[src/rtl/lfsr_step_if.sv]
// Request/strobe bundle between the button conditioning logic and the LFSR
// step controller. The master issues requests and observes the strobes and
// status; the slave (the controller) consumes requests and drives strobes.
interface lfsr_step_if;
  logic [1:0]  div_sel;
  logic        run_req;
  logic        stop_req;
  logic        step_req;
  logic        load_req;
  logic        lfsr_en;
  logic        lfsr_load;
  logic [1:0]  state;
  logic [15:0] step_cnt;

  modport master (
    output div_sel, run_req, stop_req, step_req, load_req,
    input  lfsr_en, lfsr_load, state, step_cnt
  );

  modport slave (
    input  div_sel, run_req, stop_req, step_req, load_req,
    output lfsr_en, lfsr_load, state, step_cnt
  );
endinterface

[src/rtl/lfsr_step_ctrl.sv]
// LFSR step controller: rate divider plus a small FSM that turns single-cycle
// button requests into single-cycle LFSR advance/load strobes.
//
//   state  | meaning
//   -------+----------------------------------------------------------
//   S_IDLE | waiting for a request, divider held at 0
//   S_RUN  | free-run, one lfsr_en every PER[div_sel] cycles
//   S_STEP | single advance, lfsr_en high for this one cycle
//   S_LOAD | seed load, lfsr_load high for this one cycle, step_cnt = 0
//
// All outputs are registered, so a request seen in cycle n acts in cycle n+1.
// A load request wins over everything else in every state.
module lfsr_step_ctrl #(
  parameter int CNT_W = 26,
  parameter int PER0  = 50_000_000,
  parameter int PER1  = 25_000_000,
  parameter int PER2  = 5_000_000,
  parameter int PER3  = 500_000
) (
  input  logic        clk,
  input  logic        rst,
  lfsr_step_if.slave  bus
);

  typedef enum logic [1:0] {
    S_IDLE = 2'd0,
    S_RUN  = 2'd1,
    S_STEP = 2'd2,
    S_LOAD = 2'd3
  } state_t;

  // Terminal counts are PER-1: the divider counts 0..PER-1, then strobes.
  localparam logic [CNT_W-1:0] LP_TC0 = CNT_W'(PER0 - 1);
  localparam logic [CNT_W-1:0] LP_TC1 = CNT_W'(PER1 - 1);
  localparam logic [CNT_W-1:0] LP_TC2 = CNT_W'(PER2 - 1);
  localparam logic [CNT_W-1:0] LP_TC3 = CNT_W'(PER3 - 1);

  state_t            r_state;
  state_t            w_state_nxt;
  logic [CNT_W-1:0]  r_cnt;
  logic [CNT_W-1:0]  w_cnt_nxt;
  logic [CNT_W-1:0]  w_tc;
  logic              r_en;
  logic              w_en_nxt;
  logic              r_load;
  logic              w_load_nxt;
  logic [15:0]       r_step_cnt;
  logic [15:0]       w_step_cnt_nxt;

  // Select the terminal count live from div_sel so a mid-run change applies at once.
  always_comb begin
    case (bus.div_sel)
      2'd0:    w_tc = LP_TC0;
      2'd1:    w_tc = LP_TC1;
      2'd2:    w_tc = LP_TC2;
      default: w_tc = LP_TC3;
    endcase
  end

  // Next state, next divider value and next strobes.
  always_comb begin
    w_state_nxt = r_state;
    w_cnt_nxt   = '0;
    w_en_nxt    = 1'b0;
    w_load_nxt  = 1'b0;
    if (bus.load_req) begin
      w_state_nxt = S_LOAD;
      w_load_nxt  = 1'b1;
    end else begin
      case (r_state)
        S_IDLE: begin
          if (bus.step_req) begin
            w_state_nxt = S_STEP;
            w_en_nxt    = 1'b1;
          end else if (bus.run_req) begin
            w_state_nxt = S_RUN;
          end
        end
        S_RUN: begin
          if (bus.stop_req) begin
            w_state_nxt = S_IDLE;
          end else if (r_cnt >= w_tc) begin
            // '>=' so a counter already past a newly shortened period wraps now.
            w_en_nxt = 1'b1;
          end else begin
            w_cnt_nxt = r_cnt + 1'b1;
          end
        end
        S_STEP:  w_state_nxt = S_IDLE;
        S_LOAD:  w_state_nxt = S_IDLE;
        default: w_state_nxt = S_IDLE;
      endcase
    end
  end

  // Strobe count tracks the registered strobe; a load clears it in the LOAD cycle.
  always_comb begin
    w_step_cnt_nxt = r_step_cnt;
    if (w_load_nxt) begin
      w_step_cnt_nxt = '0;
    end else if (w_en_nxt) begin
      w_step_cnt_nxt = r_step_cnt + 16'd1;
    end
  end

  // State, divider and output registers with synchronous reset.
  always_ff @(posedge clk) begin
    if (rst) begin
      r_state    <= S_IDLE;
      r_cnt      <= '0;
      r_en       <= 1'b0;
      r_load     <= 1'b0;
      r_step_cnt <= '0;
    end else begin
      r_state    <= w_state_nxt;
      r_cnt      <= w_cnt_nxt;
      r_en       <= w_en_nxt;
      r_load     <= w_load_nxt;
      r_step_cnt <= w_step_cnt_nxt;
    end
  end

  assign bus.lfsr_en   = r_en;
  assign bus.lfsr_load = r_load;
  assign bus.state     = r_state;
  assign bus.step_cnt  = r_step_cnt;

endmodule

[src/flat_wrapper.sv]
// flat-port wrapper written by rule: the top's interface ports become plain ports
module lfsr_step_ctrl_flat 
#(
  parameter int CNT_W = 26,
  parameter int PER0  = 50_000_000,
  parameter int PER1  = 25_000_000,
  parameter int PER2  = 5_000_000,
  parameter int PER3  = 500_000
)
  (clk, rst, bus_div_sel, bus_run_req, bus_stop_req, bus_step_req, bus_load_req, bus_lfsr_en, bus_lfsr_load, bus_state, bus_step_cnt);
  lfsr_step_if bus_i ();
  input  logic clk;
  input  logic rst;
  input wire logic [$bits(bus_i.div_sel)-1:0] bus_div_sel;
  input wire logic [$bits(bus_i.run_req)-1:0] bus_run_req;
  input wire logic [$bits(bus_i.stop_req)-1:0] bus_stop_req;
  input wire logic [$bits(bus_i.step_req)-1:0] bus_step_req;
  input wire logic [$bits(bus_i.load_req)-1:0] bus_load_req;
  output wire logic [$bits(bus_i.lfsr_en)-1:0] bus_lfsr_en;
  output wire logic [$bits(bus_i.lfsr_load)-1:0] bus_lfsr_load;
  output wire logic [$bits(bus_i.state)-1:0] bus_state;
  output wire logic [$bits(bus_i.step_cnt)-1:0] bus_step_cnt;
  assign bus_i.div_sel = bus_div_sel;
  assign bus_i.run_req = bus_run_req;
  assign bus_i.stop_req = bus_stop_req;
  assign bus_i.step_req = bus_step_req;
  assign bus_i.load_req = bus_load_req;
  assign bus_lfsr_en = bus_i.lfsr_en;
  assign bus_lfsr_load = bus_i.lfsr_load;
  assign bus_state = bus_i.state;
  assign bus_step_cnt = bus_i.step_cnt;
  lfsr_step_ctrl #(.CNT_W(CNT_W), .PER0(PER0), .PER1(PER1), .PER2(PER2), .PER3(PER3)) u_core (.clk(clk), .rst(rst), .bus(bus_i));
endmodule
[config.mk]
export PLATFORM = ihp-sg13g2
export DESIGN_NAME = lfsr_step_ctrl_flat
export DESIGN_NICKNAME = d
export VERILOG_FILES = /design/src/rtl/lfsr_step_if.sv /design/src/rtl/lfsr_step_ctrl.sv /design/src/flat_wrapper.sv
export SDC_FILE = /design/constraint.sdc
export NUM_CORES = 1
export LEC_CHECK = 0
export BUFFER_PORTS_ARGS = -buffer_cell sg13g2_buf_2
export CAP_MARGIN = 20
export CORE_ASPECT_RATIO = 1.4
export CORE_MARGIN = 30
export CORE_UTILIZATION = 54
export CTS_CLUSTER_SIZE = 5
export DETAILED_ROUTE_END_ITERATION = 8
export PLACE_DENSITY_LB_ADDON = 0.05
export SYNTH_ARGS = -nofsm -noshare
export SYNTH_HDL_FRONTEND = slang
export SYNTH_SLANG_ARGS = --single-unit
[constraint.sdc]
create_clock -name clk -period 1.65 [get_ports clk]
set_input_delay 0.165 -clock clk [delete_from_list [all_inputs] [get_ports clk]]
set_output_delay 0.165 -clock clk [all_outputs]
set_load 0.01 [all_outputs]
==> flow_summary.yaml, run 1 <==
timing:
  tightest_slew_ps: 299.9
  fanout_violations: 0
  hold_viol: 0
  fin_crit_sh: 0.9575
  setup_viol: 0
  tns_ps: 0
  fmax_mhz: 633.0
  whs_ps: 78.11
  grt_setup_unrepaired: "yes"
  maxSlewHeadroom: 0.8804
  slew_viol_final: 0
  timing.final.ws_setup_ps: 70.18
  finalClockSkew_ps: 6.395
  finalCriticalPeriod_ps: 1580
worst_setup_path:
  cp_data_required_time_ps: 1760
  critPathLaunchType: "flip-flop"
  crit_slowest_cell: "dfrbpq_1"
  cp.depth: 11
  cp_top_family: "simple AND/OR/NAND/NOR gates"
  critPathMaxFanout: 8
  crit_buf_inv: 3
  worstPathCellList: "buf_1 > and4_1 > a21o_1 > nand3_1 > nand4_1 > buf_1 > nand3_1 > and3_2 > buf_2 > or3_1 > a21oi_1"
  path_class: "reg2reg"
  reg2regPathDepth: 11
  arrival_ps: 1690
  end_kind: "flip-flop"
  critical_path.max_stage_delay_ps: 190
global_route:
  antenna_found_initial: 0
  grt_overflow: 0
  grt_usage: 0.04887
  grt_pass1_vias: 2272
  grt_max_degree: 9
  grt_pass1_wl_mm: 13.72
floorplan:
  initial_core_util: 0.5471
  die-area_mm2: 0.02467
  rows: 30
  pin_count: 28
  well_tap_count: 0
  die_h_um: 174.2
  core_area_mm2: 0.009199
  die_w_um: 141.6
place:
  gp_congestion: 0.4618
  dp_hpwl_mm: 6.960
  dp_slack_ps: -40.14
  port_buffers: 27
  dp.cells: 426
cells_and_area:
  final_cells: 446
  multi_input_area_mm2: 0.002569
  seq_area_mm2: 0.002268
  final_nets: 454
  final_cell_mix: "tiehi (46), buf_1 (40), dfrbpq_1 (38), nor2_1 (37), buf_2 (37)"
  diodes: 0
  n_fill_cell: 487
  layout_commonest_cell: "tiehi"
  final_layout_size_suffix_gt1_frac: 0.1659
  syn2layout_area_growth_pct: 21.16
detailed_routing:
  dr_wl_metal3_mm: 3.041
  viasPerCell: 5.518
  wl_mm: 8.730
  vias: 2461
  drt-metal2-wl_mm: 5.458
  drtPass1Iterations: 4
  antenna_left: 0
  drc: 0
  wl_metal4_um: 231
  wl_per_cell_um: 19.57
  drtIter0Drc: 153
power:
  ir_drop_mv: 3.911
  powerDensity_mw_per_mm2: 337.3
  p_leak_nw: 216.4
clock_network:
  clkTransAtPathRegs_ps: 50
  cts.htree.levels: 3
  clock_sinks: 46
  clk_latency_ps: 230
  ctsHoldBuffers: 0
  clock_path_buffers: 2
  cts_buffers: 9
  cts_root_buffer: "buf_4"
  cts_tree: "built"
synthesis:
  synth_top_area_share: 0.4477
  synth_cell_type_count: 35
  ys_ff_latch: 46
  seq_area_frac_synth: 0.4477
  synth_cells: 321
  yosysTopAreaCell: "dfrbpq_1"
  avgSynthCellArea_um2: 15.68
  yosys_warnings: 1
  ys_top_cells_by_area: "dfrbpq_1 (45%), nor2_1 (5.6%), o21ai_1 (4.1%), xnor2_1 (4.0%), a21oi_1 (4.0%)"
  synth_area_mm2: 0.005033
status:
  status: "completed"
worst_hold_path:
  hold_path_depth: 2
  hold_path.class: "in2reg"
job:
  drv_cap: 0
per-layer routing:
metal	GRT usage	share of wire
Metal2	0.1455	0.63
Metal3	0.05904	0.35
Metal4	0	0.026
Metal5	0	0
where the power goes:
| group | internal (mW) | total [mW] | switching, mW |
|---|---|---|---|
| Combinational | 0.0377 | 0.0967 | 0.0589 |
| Sequential | 1.51 | 1.52 | 0.00429 |
| Clock | 0.204 | 0.444 | 0.240 |
kinds of logic after synthesis:
kind of cell | after synthesis | share of synthesized area
xor+xnor | 27 | 0.07787
other cells | 1 | 0.001442
flops | 46 | 0.4477
simple gates | 162 | 0.3035
buf+inv | 24 | 0.04506
mux | 3 | 0.01082
compound gates | 58 | 0.1135
through the flow:
step	instance area (µm²)	util	total power, mW
floorplan	5360	-	1.600
global placement	5812	0.6318	1.623
detailed placement	5812	0.6318	1.624
CTS	5953	0.6471	2.070
global route	6098	0.6629	2.122
finish	6098	0.6629	2.057
flip-flops by register name, indices dropped and copies added (netlist names):
| register | cells |
|---|---|
| u_core.bus.lfsr_load | 1 |
| u_core.r_cnt | 26 |
| u_core.bus.step_cnt | 16 |
| u_core.bus.lfsr_en | 1 |
| u_core.bus.state | 2 |
Yosys cell counts:
master    count
buf_8         2
or2_1         2
dfrbpq_1     46
and4_1        5
nand2b_1      6
and2_1       11
nor4_1        2
nor2b_1       5
a21o_1        4
a22oi_1       5
buf_2         5
tiehi         1
nand3_1      21
xnor2_1      14
nand2_2       1
nor3_1        5
inv_1        10
buf_4         4
a21oi_1      22
nor2_2        1
nor2_1       39
and4_2        3
or4_1         1
nor2b_2       2
mux2_1        3
nand2_1      25
or3_1        13
a221oi_1      4
o21ai_1      23
nand4_1      10
nand3b_1      5
nor3_2        1
buf_1         3
xor2_1       13
and3_1        4
area by class of cell:
class	instances	share of cell area
Clock buffer	9	0.02142
Sequential cell	46	0.3719
Clock inverter	2	0.001785
Multi-Input combinational cell	250	0.4213
Tie cell	46	0.05475
Timing Repair Buffer	83	0.1199
Inverter	10	0.008926
what timing repair did:
action                     in CTS  in global routing
setup buffers                   0                 10
setup endpoints to repair       0                 41
gates resized for setup         0                 23
final timing paths:
check | from | endpoint | slack, ps
hold / removal | rst | u_core.bus.lfsr_load | 80
setup / recovery | u_core.r_cnt[2] | u_core.bus.step_cnt[3] | 70
hold reg to reg | u_core.bus.step_cnt[15] | u_core.bus.step_cnt[15] | 320
setup reg to reg | u_core.r_cnt[2] | u_core.bus.step_cnt[3] | 70
Power figures use the tool's default switching activity.
==> inputs of run 2 (changes only) <==
MAX_ROUTING_LAYER = Metal4   (was not set)
==> run 2 against run 1 <==
Sequential power barely moved. Via count rose by 0.53%. Sequential share of layout area did not move. Routed wire length rose by 0.16%. Sequential cell count did not move. Register-to-register slack barely moved. Global-route usage rose by 1.9 points. First-iteration DRC count did not move. Critical path depth did not move. Clock power barely moved. Core utilization did not move. Largest cell class unchanged.
==> flow_summary.yaml, run 2 (synthesis results as in run 1) <==
status:
  status: "completed"
cells_and_area:
  final_cells: 446
  syn2layout_area_growth_pct: 21.16
  final_nets: 454
  n_fill_cell: 487
  largest_reg_flops: 26
  top_register: "u_core.r_cnt"
  diodes: 0
  final_cell_mix: "tiehi (46), buf_1 (40), dfrbpq_1 (38), nor2_1 (37), buf_2 (37)"
  layout_commonest_cell: "tiehi"
  final_util: 0.6629
  final_layout_size_suffix_gt1_frac: 0.1659
  postLayoutCellArea_mm2: 0.006098
floorplan:
  rows: 30
  die-area_mm2: 0.02467
  well_tap_count: 0
  pin_count: 28
  core_area_mm2: 0.009199
  initial_core_util: 0.5471
  die_h_um: 174.2
  die_w_um: 141.6
detailed_routing:
  drtPass1Iterations: 4
  drc: 0
  wl_mm: 8.744
  viasPerCell: 5.547
  wl_per_cell_um: 19.61
  antenna_left: 0
  vias: 2474
  drtIter0Drc: 153
global_route:
  grt_max_degree: 9
  antenna_found_initial: 0
  grt_overflow: 0
  grt_usage: 0.06747
  grt_pass1_vias: 2292
  grt_pass1_wl_mm: 13.71
worst_setup_path:
  setup.worst_path.start: "u_core.r_cnt[2]"
  reg2regPathDepth: 11
  r2r_end: "u_core.bus.step_cnt[3]"
  critPathMaxFanout: 8
  rrSetupSlack_ps: 60
  arrival_ps: 1690
  cp_data_required_time_ps: 1760
  critPathLaunchType: "flip-flop"
  end_kind: "flip-flop"
  path_class: "reg2reg"
  reg2reg_from: "u_core.r_cnt[2]"
  crit_path_end: "u_core.bus.step_cnt[3]"
clock_network:
  clk_latency_ps: 240
  clock_path_buffers: 2
  cts.htree.levels: 3
  cts_root_buffer: "buf_4"
  cts_tree: "built"
  clkTransAtPathRegs_ps: 50
  ctsHoldBuffers: 0
  clock_sinks: 46
  cts_buffers: 9
timing:
  slew_viol_final: 0
  tightest_slew_ps: 303.6
  setup_viol: 0
  fanout_violations: 0
  hold_viol: 0
  finalCriticalPeriod_ps: 1586
  finalClockSkew_ps: 7.369
  grt_setup_unrepaired: "yes"
  fmax_mhz: 630.7
  maxSlewHeadroom: 0.8789
  fin_crit_sh: 0.9610
job:
  drv_cap: 0
place:
  dp_hpwl_mm: 6.960
  port_buffers: 27
  placed_cell_area_mm2: 0.005812
  dp.cells: 426
  gp_congestion: 0.5653
power:
  power.share.combinational: 0.047
  ir_drop_mv: 3.955
  power_switching_mw: 0.3044
  p_leak_nw: 216.4
  powerDensity_mw_per_mm2: 337.4
  seq_power_share: 0.737
  p_int_mw: 1.753
  swShare: 0.1479
  clkPwrFrac: 0.216
worst_hold_path:
  hold_path.class: "in2reg"
run 2: worst min path at each step:
stage	from	depth (start not counted)	end	slack (ps)
finish	rst	2	u_core.bus.lfsr_load	80
floorplan	rst	1	u_core.bus.lfsr_load	220
global route	rst	2	u_core.bus.lfsr_load	50
global placement	u_core.bus.step_cnt[15]	2	u_core.bus.step_cnt[15]	310
detailed placement	u_core.bus.step_cnt[15]	2	u_core.bus.step_cnt[15]	310
CTS	rst	2	u_core.bus.lfsr_load	60
run 2: per-layer routing:
| metal | wire, µm | GRT usage | vias to the layer above |
|---|---|---|---|
| Metal1 | - | - | 1367 |
| Metal2 | 5492 | 0.1455 | 1056 |
| Metal3 | 3031 | 0.05904 | 51 |
| Metal4 | 219 | 0 | 0 |
| Metal5 | 0 | - | - |
run 2: power groups by stage:
stage | clock network [mW] | registers, mW | logic (mW)
finish | 0.445 | 1.52 | 0.0967
global route | 0.503 | 1.51 | 0.107
CTS | 0.466 | 1.51 | 0.0897
detailed placement | 0 | 1.53 | 0.0895
global placement | 0 | 1.53 | 0.0886
floorplan | 0 | 1.54 | 0.0647
run 2: stage by stage:
stage               power [mW]  setup slack [ps]  TNS (ps)  hold slack [ps]
floorplan                1.600             80.77         0            217.9
global placement         1.623             12.20         0            308.0
detailed placement       1.624            -40.14    -203.0            313.8
CTS                      2.070             45.54         0            63.04
global route             2.123            -39.93    -419.1            51.14
finish                   2.058             64.40         0            76.62
run 2: what timing repair did:
item                                    CTS  global route
endpoints found under the setup margin    0            41
gates resized for setup                   0            23
setup buffers                             0            10
run 2: cell type report:
type                    instances  area (µm²)  area share
inverters                      10       54.43    0.008926
flip-flops and latches         46        2268      0.3719
clock inverters                 2       10.89    0.001785
tie cells                      46       333.8     0.05475
repair buffers                 83       731.2      0.1199
multi-input cells             250        2569      0.4213
clock buffers                   9       130.6     0.02142
run 2: worst max-delay path, cell delays in order (launching register included):
cell and delay (ps):
dfrbpq_1 190, buf_1 100, and4_1 190, a21o_1 130
nand3_1 90, nand4_1 90, buf_1 80, nand3_1 90
and3_2 140, buf_2 120, or3_1 150, a21oi_1 80
==> inputs of run 3 (changes only) <==
BUFFER_PORTS_ARGS = -buffer_cell sg13g2_buf_4   (was -buffer_cell sg13g2_buf_2)
CORE_MARGIN = not set   (was 30)
==> run 3 against run 2 <==
Clock skew decreased by 3.8 ps. Combinational power grew 4%. Critical path depth shrank 2. Register-to-register slack better by 50 ps. Core utilization grew 2.8 points. Count of clock-buffer cells in the layout unchanged. Clock power shrank 1%. Via count is 3.0% lower. Power about the same. Fmax rose by 3.0%. Largest cell class unchanged.
==> flow_summary.yaml, run 3 (synthesis results as in run 1) <==
status:
  status: "completed"
timing:
  whs_ps: 63.77
  fanout_violations: 0
  tightest_slew_ps: 265.7
  finalClockSkew_ps: 3.619
  finalCriticalPeriod_ps: 1540
  maxSlewHeadroom: 0.8940
  fmax_mhz: 649.5
  hold_viol: 0
  timing.final.ws_setup_ps: 110.4
  slew_viol_final: 0
  fin_crit_sh: 0.9331
  setup_viol: 0
global_route:
  grt_overflow: 0
  grt_pass1_wl_mm: 14.12
  grt_usage: 0.1001
  antenna_found_initial: 0
  grt_pass1_vias: 2403
  grt_max_degree: 9
clock_network:
  cts_root_buffer: "buf_4"
  clk_latency_ps: 230
  cts_tree: "built"
  clock_path_buffers: 2
  ctsHoldBuffers: 0
  cts.htree.levels: 3
  clkTransAtPathRegs_ps: 40
  clock_sinks: 46
  cts_buffers: 9
power:
  ir_drop_mv: 2.701
  clkPwrFrac: 0.213
  p_int_mw: 1.759
  seq_power_share: 0.737
  power.share.combinational: 0.049
  power_switching_mw: 0.2977
  swShare: 0.1447
  p_leak_nw: 197.9
  powerDensity_mw_per_mm2: 334.8
  power.total_mw: 2.057
cells_and_area:
  layout_commonest_cell: "tiehi"
  final_layout_size_suffix_gt1_frac: 0.1547
  final_cells: 433
  n_fill_cell: 452
  largest_reg_flops: 26
  final_util: 0.6909
  final_cell_mix: "tiehi (46), dfrbpq_1 (41), buf_4 (39), nor2_1 (38), buf_1 (31)"
  top_register: "u_core.r_cnt"
  diodes: 0
  final_nets: 441
  syn2layout_area_growth_pct: 22.06
worst_hold_path:
  hold_path.class: "in2reg"
worst_setup_path:
  rrSetupSlack_ps: 110
  critPathMaxFanout: 3
  reg2reg_from: "u_core.r_cnt[3]"
  crit_path_end: "u_core.r_cnt[24]"
  reg2regPathDepth: 9
  r2r_end: "u_core.r_cnt[24]"
  arrival_ps: 1660
  end_kind: "flip-flop"
  path_class: "reg2reg"
  critPathLaunchType: "flip-flop"
  setup.worst_path.start: "u_core.r_cnt[3]"
  cp_data_required_time_ps: 1770
detailed_routing:
  viasPerCell: 5.545
  drtPass1Iterations: 4
  antenna_left: 0
  drc: 0
  drtIter0Drc: 132
  vias: 2401
  wl_per_cell_um: 19.36
  wl_mm: 8.385
place:
  port_buffers: 27
  dp.cells: 418
  gp_congestion: 0.5630
  dp_hpwl_mm: 6.516
  dp_slack_ps: 15.30
floorplan:
  rows: 29
  pin_count: 28
  initial_core_util: 0.5660
  die_h_um: 149.2
  core_area_mm2: 0.008892
  well_tap_count: 0
  die_w_um: 116.6
  die-area_mm2: 0.01740
job:
  drv_cap: 0
==> run 3: changes by cell type in the layout (fill, tap and decap cells not counted), sizes merged <==
| cell | delta |
|---|---|
| buf | -13 |
==> run 3: final cells by class <==
class / instances / area [µm²] / share of cell area
Clock buffer: 9 / 130.6 / 0.02126
Multi-Input combinational cell: 250 / 2566 / 0.4176
Tie cell: 46 / 333.8 / 0.05434
Clock inverter: 2 / 10.89 / 0.001772
Sequential cell: 46 / 2263 / 0.3683
Inverter: 10 / 54.43 / 0.008860
Timing Repair Buffer: 70 / 785.6 / 0.1279
==> run 3: stage by stage <==
stage / area (µm²) / TNS (ps)
2_1_floorplan: 5360 / 0
3_3_place_gp: 5931 / 0
3_5_place_dp: 5931 / 0
4_1_cts: 6073 / 0
5_1_grt: 6144 / -3.375
6_report: 6144 / 0
==> run 3: power groups by stage <==
stage          Clock, mW  Combinational, mW  Sequential (mW)
2_1_floorplan          0             0.0647             1.54
3_3_place_gp           0             0.0949             1.54
3_5_place_dp           0             0.0962             1.54
4_1_cts            0.455             0.0965             1.52
5_1_grt            0.495              0.113             1.51
6_report           0.439              0.101             1.52
==> run 3: worst min-delay path by stage <==
| stage | start | to | slack (ps) | depth (start not counted) |
|---|---|---|---|---|
| 6_report | rst | u_core.bus.lfsr_load | 60 | 2 |
| 5_1_grt | rst | u_core.bus.lfsr_load | 40 | 2 |
| 4_1_cts | rst | u_core.bus.lfsr_load | 60 | 2 |
| 3_5_place_dp | rst | u_core.bus.lfsr_load | 310 | 2 |
| 3_3_place_gp | rst | u_core.bus.lfsr_load | 310 | 2 |
| 2_1_floorplan | rst | u_core.bus.lfsr_load | 220 | 1 |
==> run 3: repair_timing <==
action / in CTS / in global routing
resized for setup: 0 / 14
endpoints found under the setup margin: 0 / 37
setup buffers: 0 / 4
==> run 3: worst max-delay path, stage by stage, from the launching register on <==
cell	delay, ps
dfrbpq_1	210
nand4_1	120
buf_2	110
nor3_2	120
and4_2	210
and4_2	210
and4_2	220
nand2_2	60
xor2_1	110
nor2_2	50
==> run 3: metal layers <==
layer | part of all wire | vias up | GRT usage | routed length [µm]
Metal2 | 0.64 | 1036 | 0.2206 | 5364
Metal5 | 0 | - | - | 0
Metal3 | 0.34 | 32 | 0.08531 | 2853
Metal1 | - | 1333 | - | -
Metal4 | 0.020 | 0 | 0 | 167
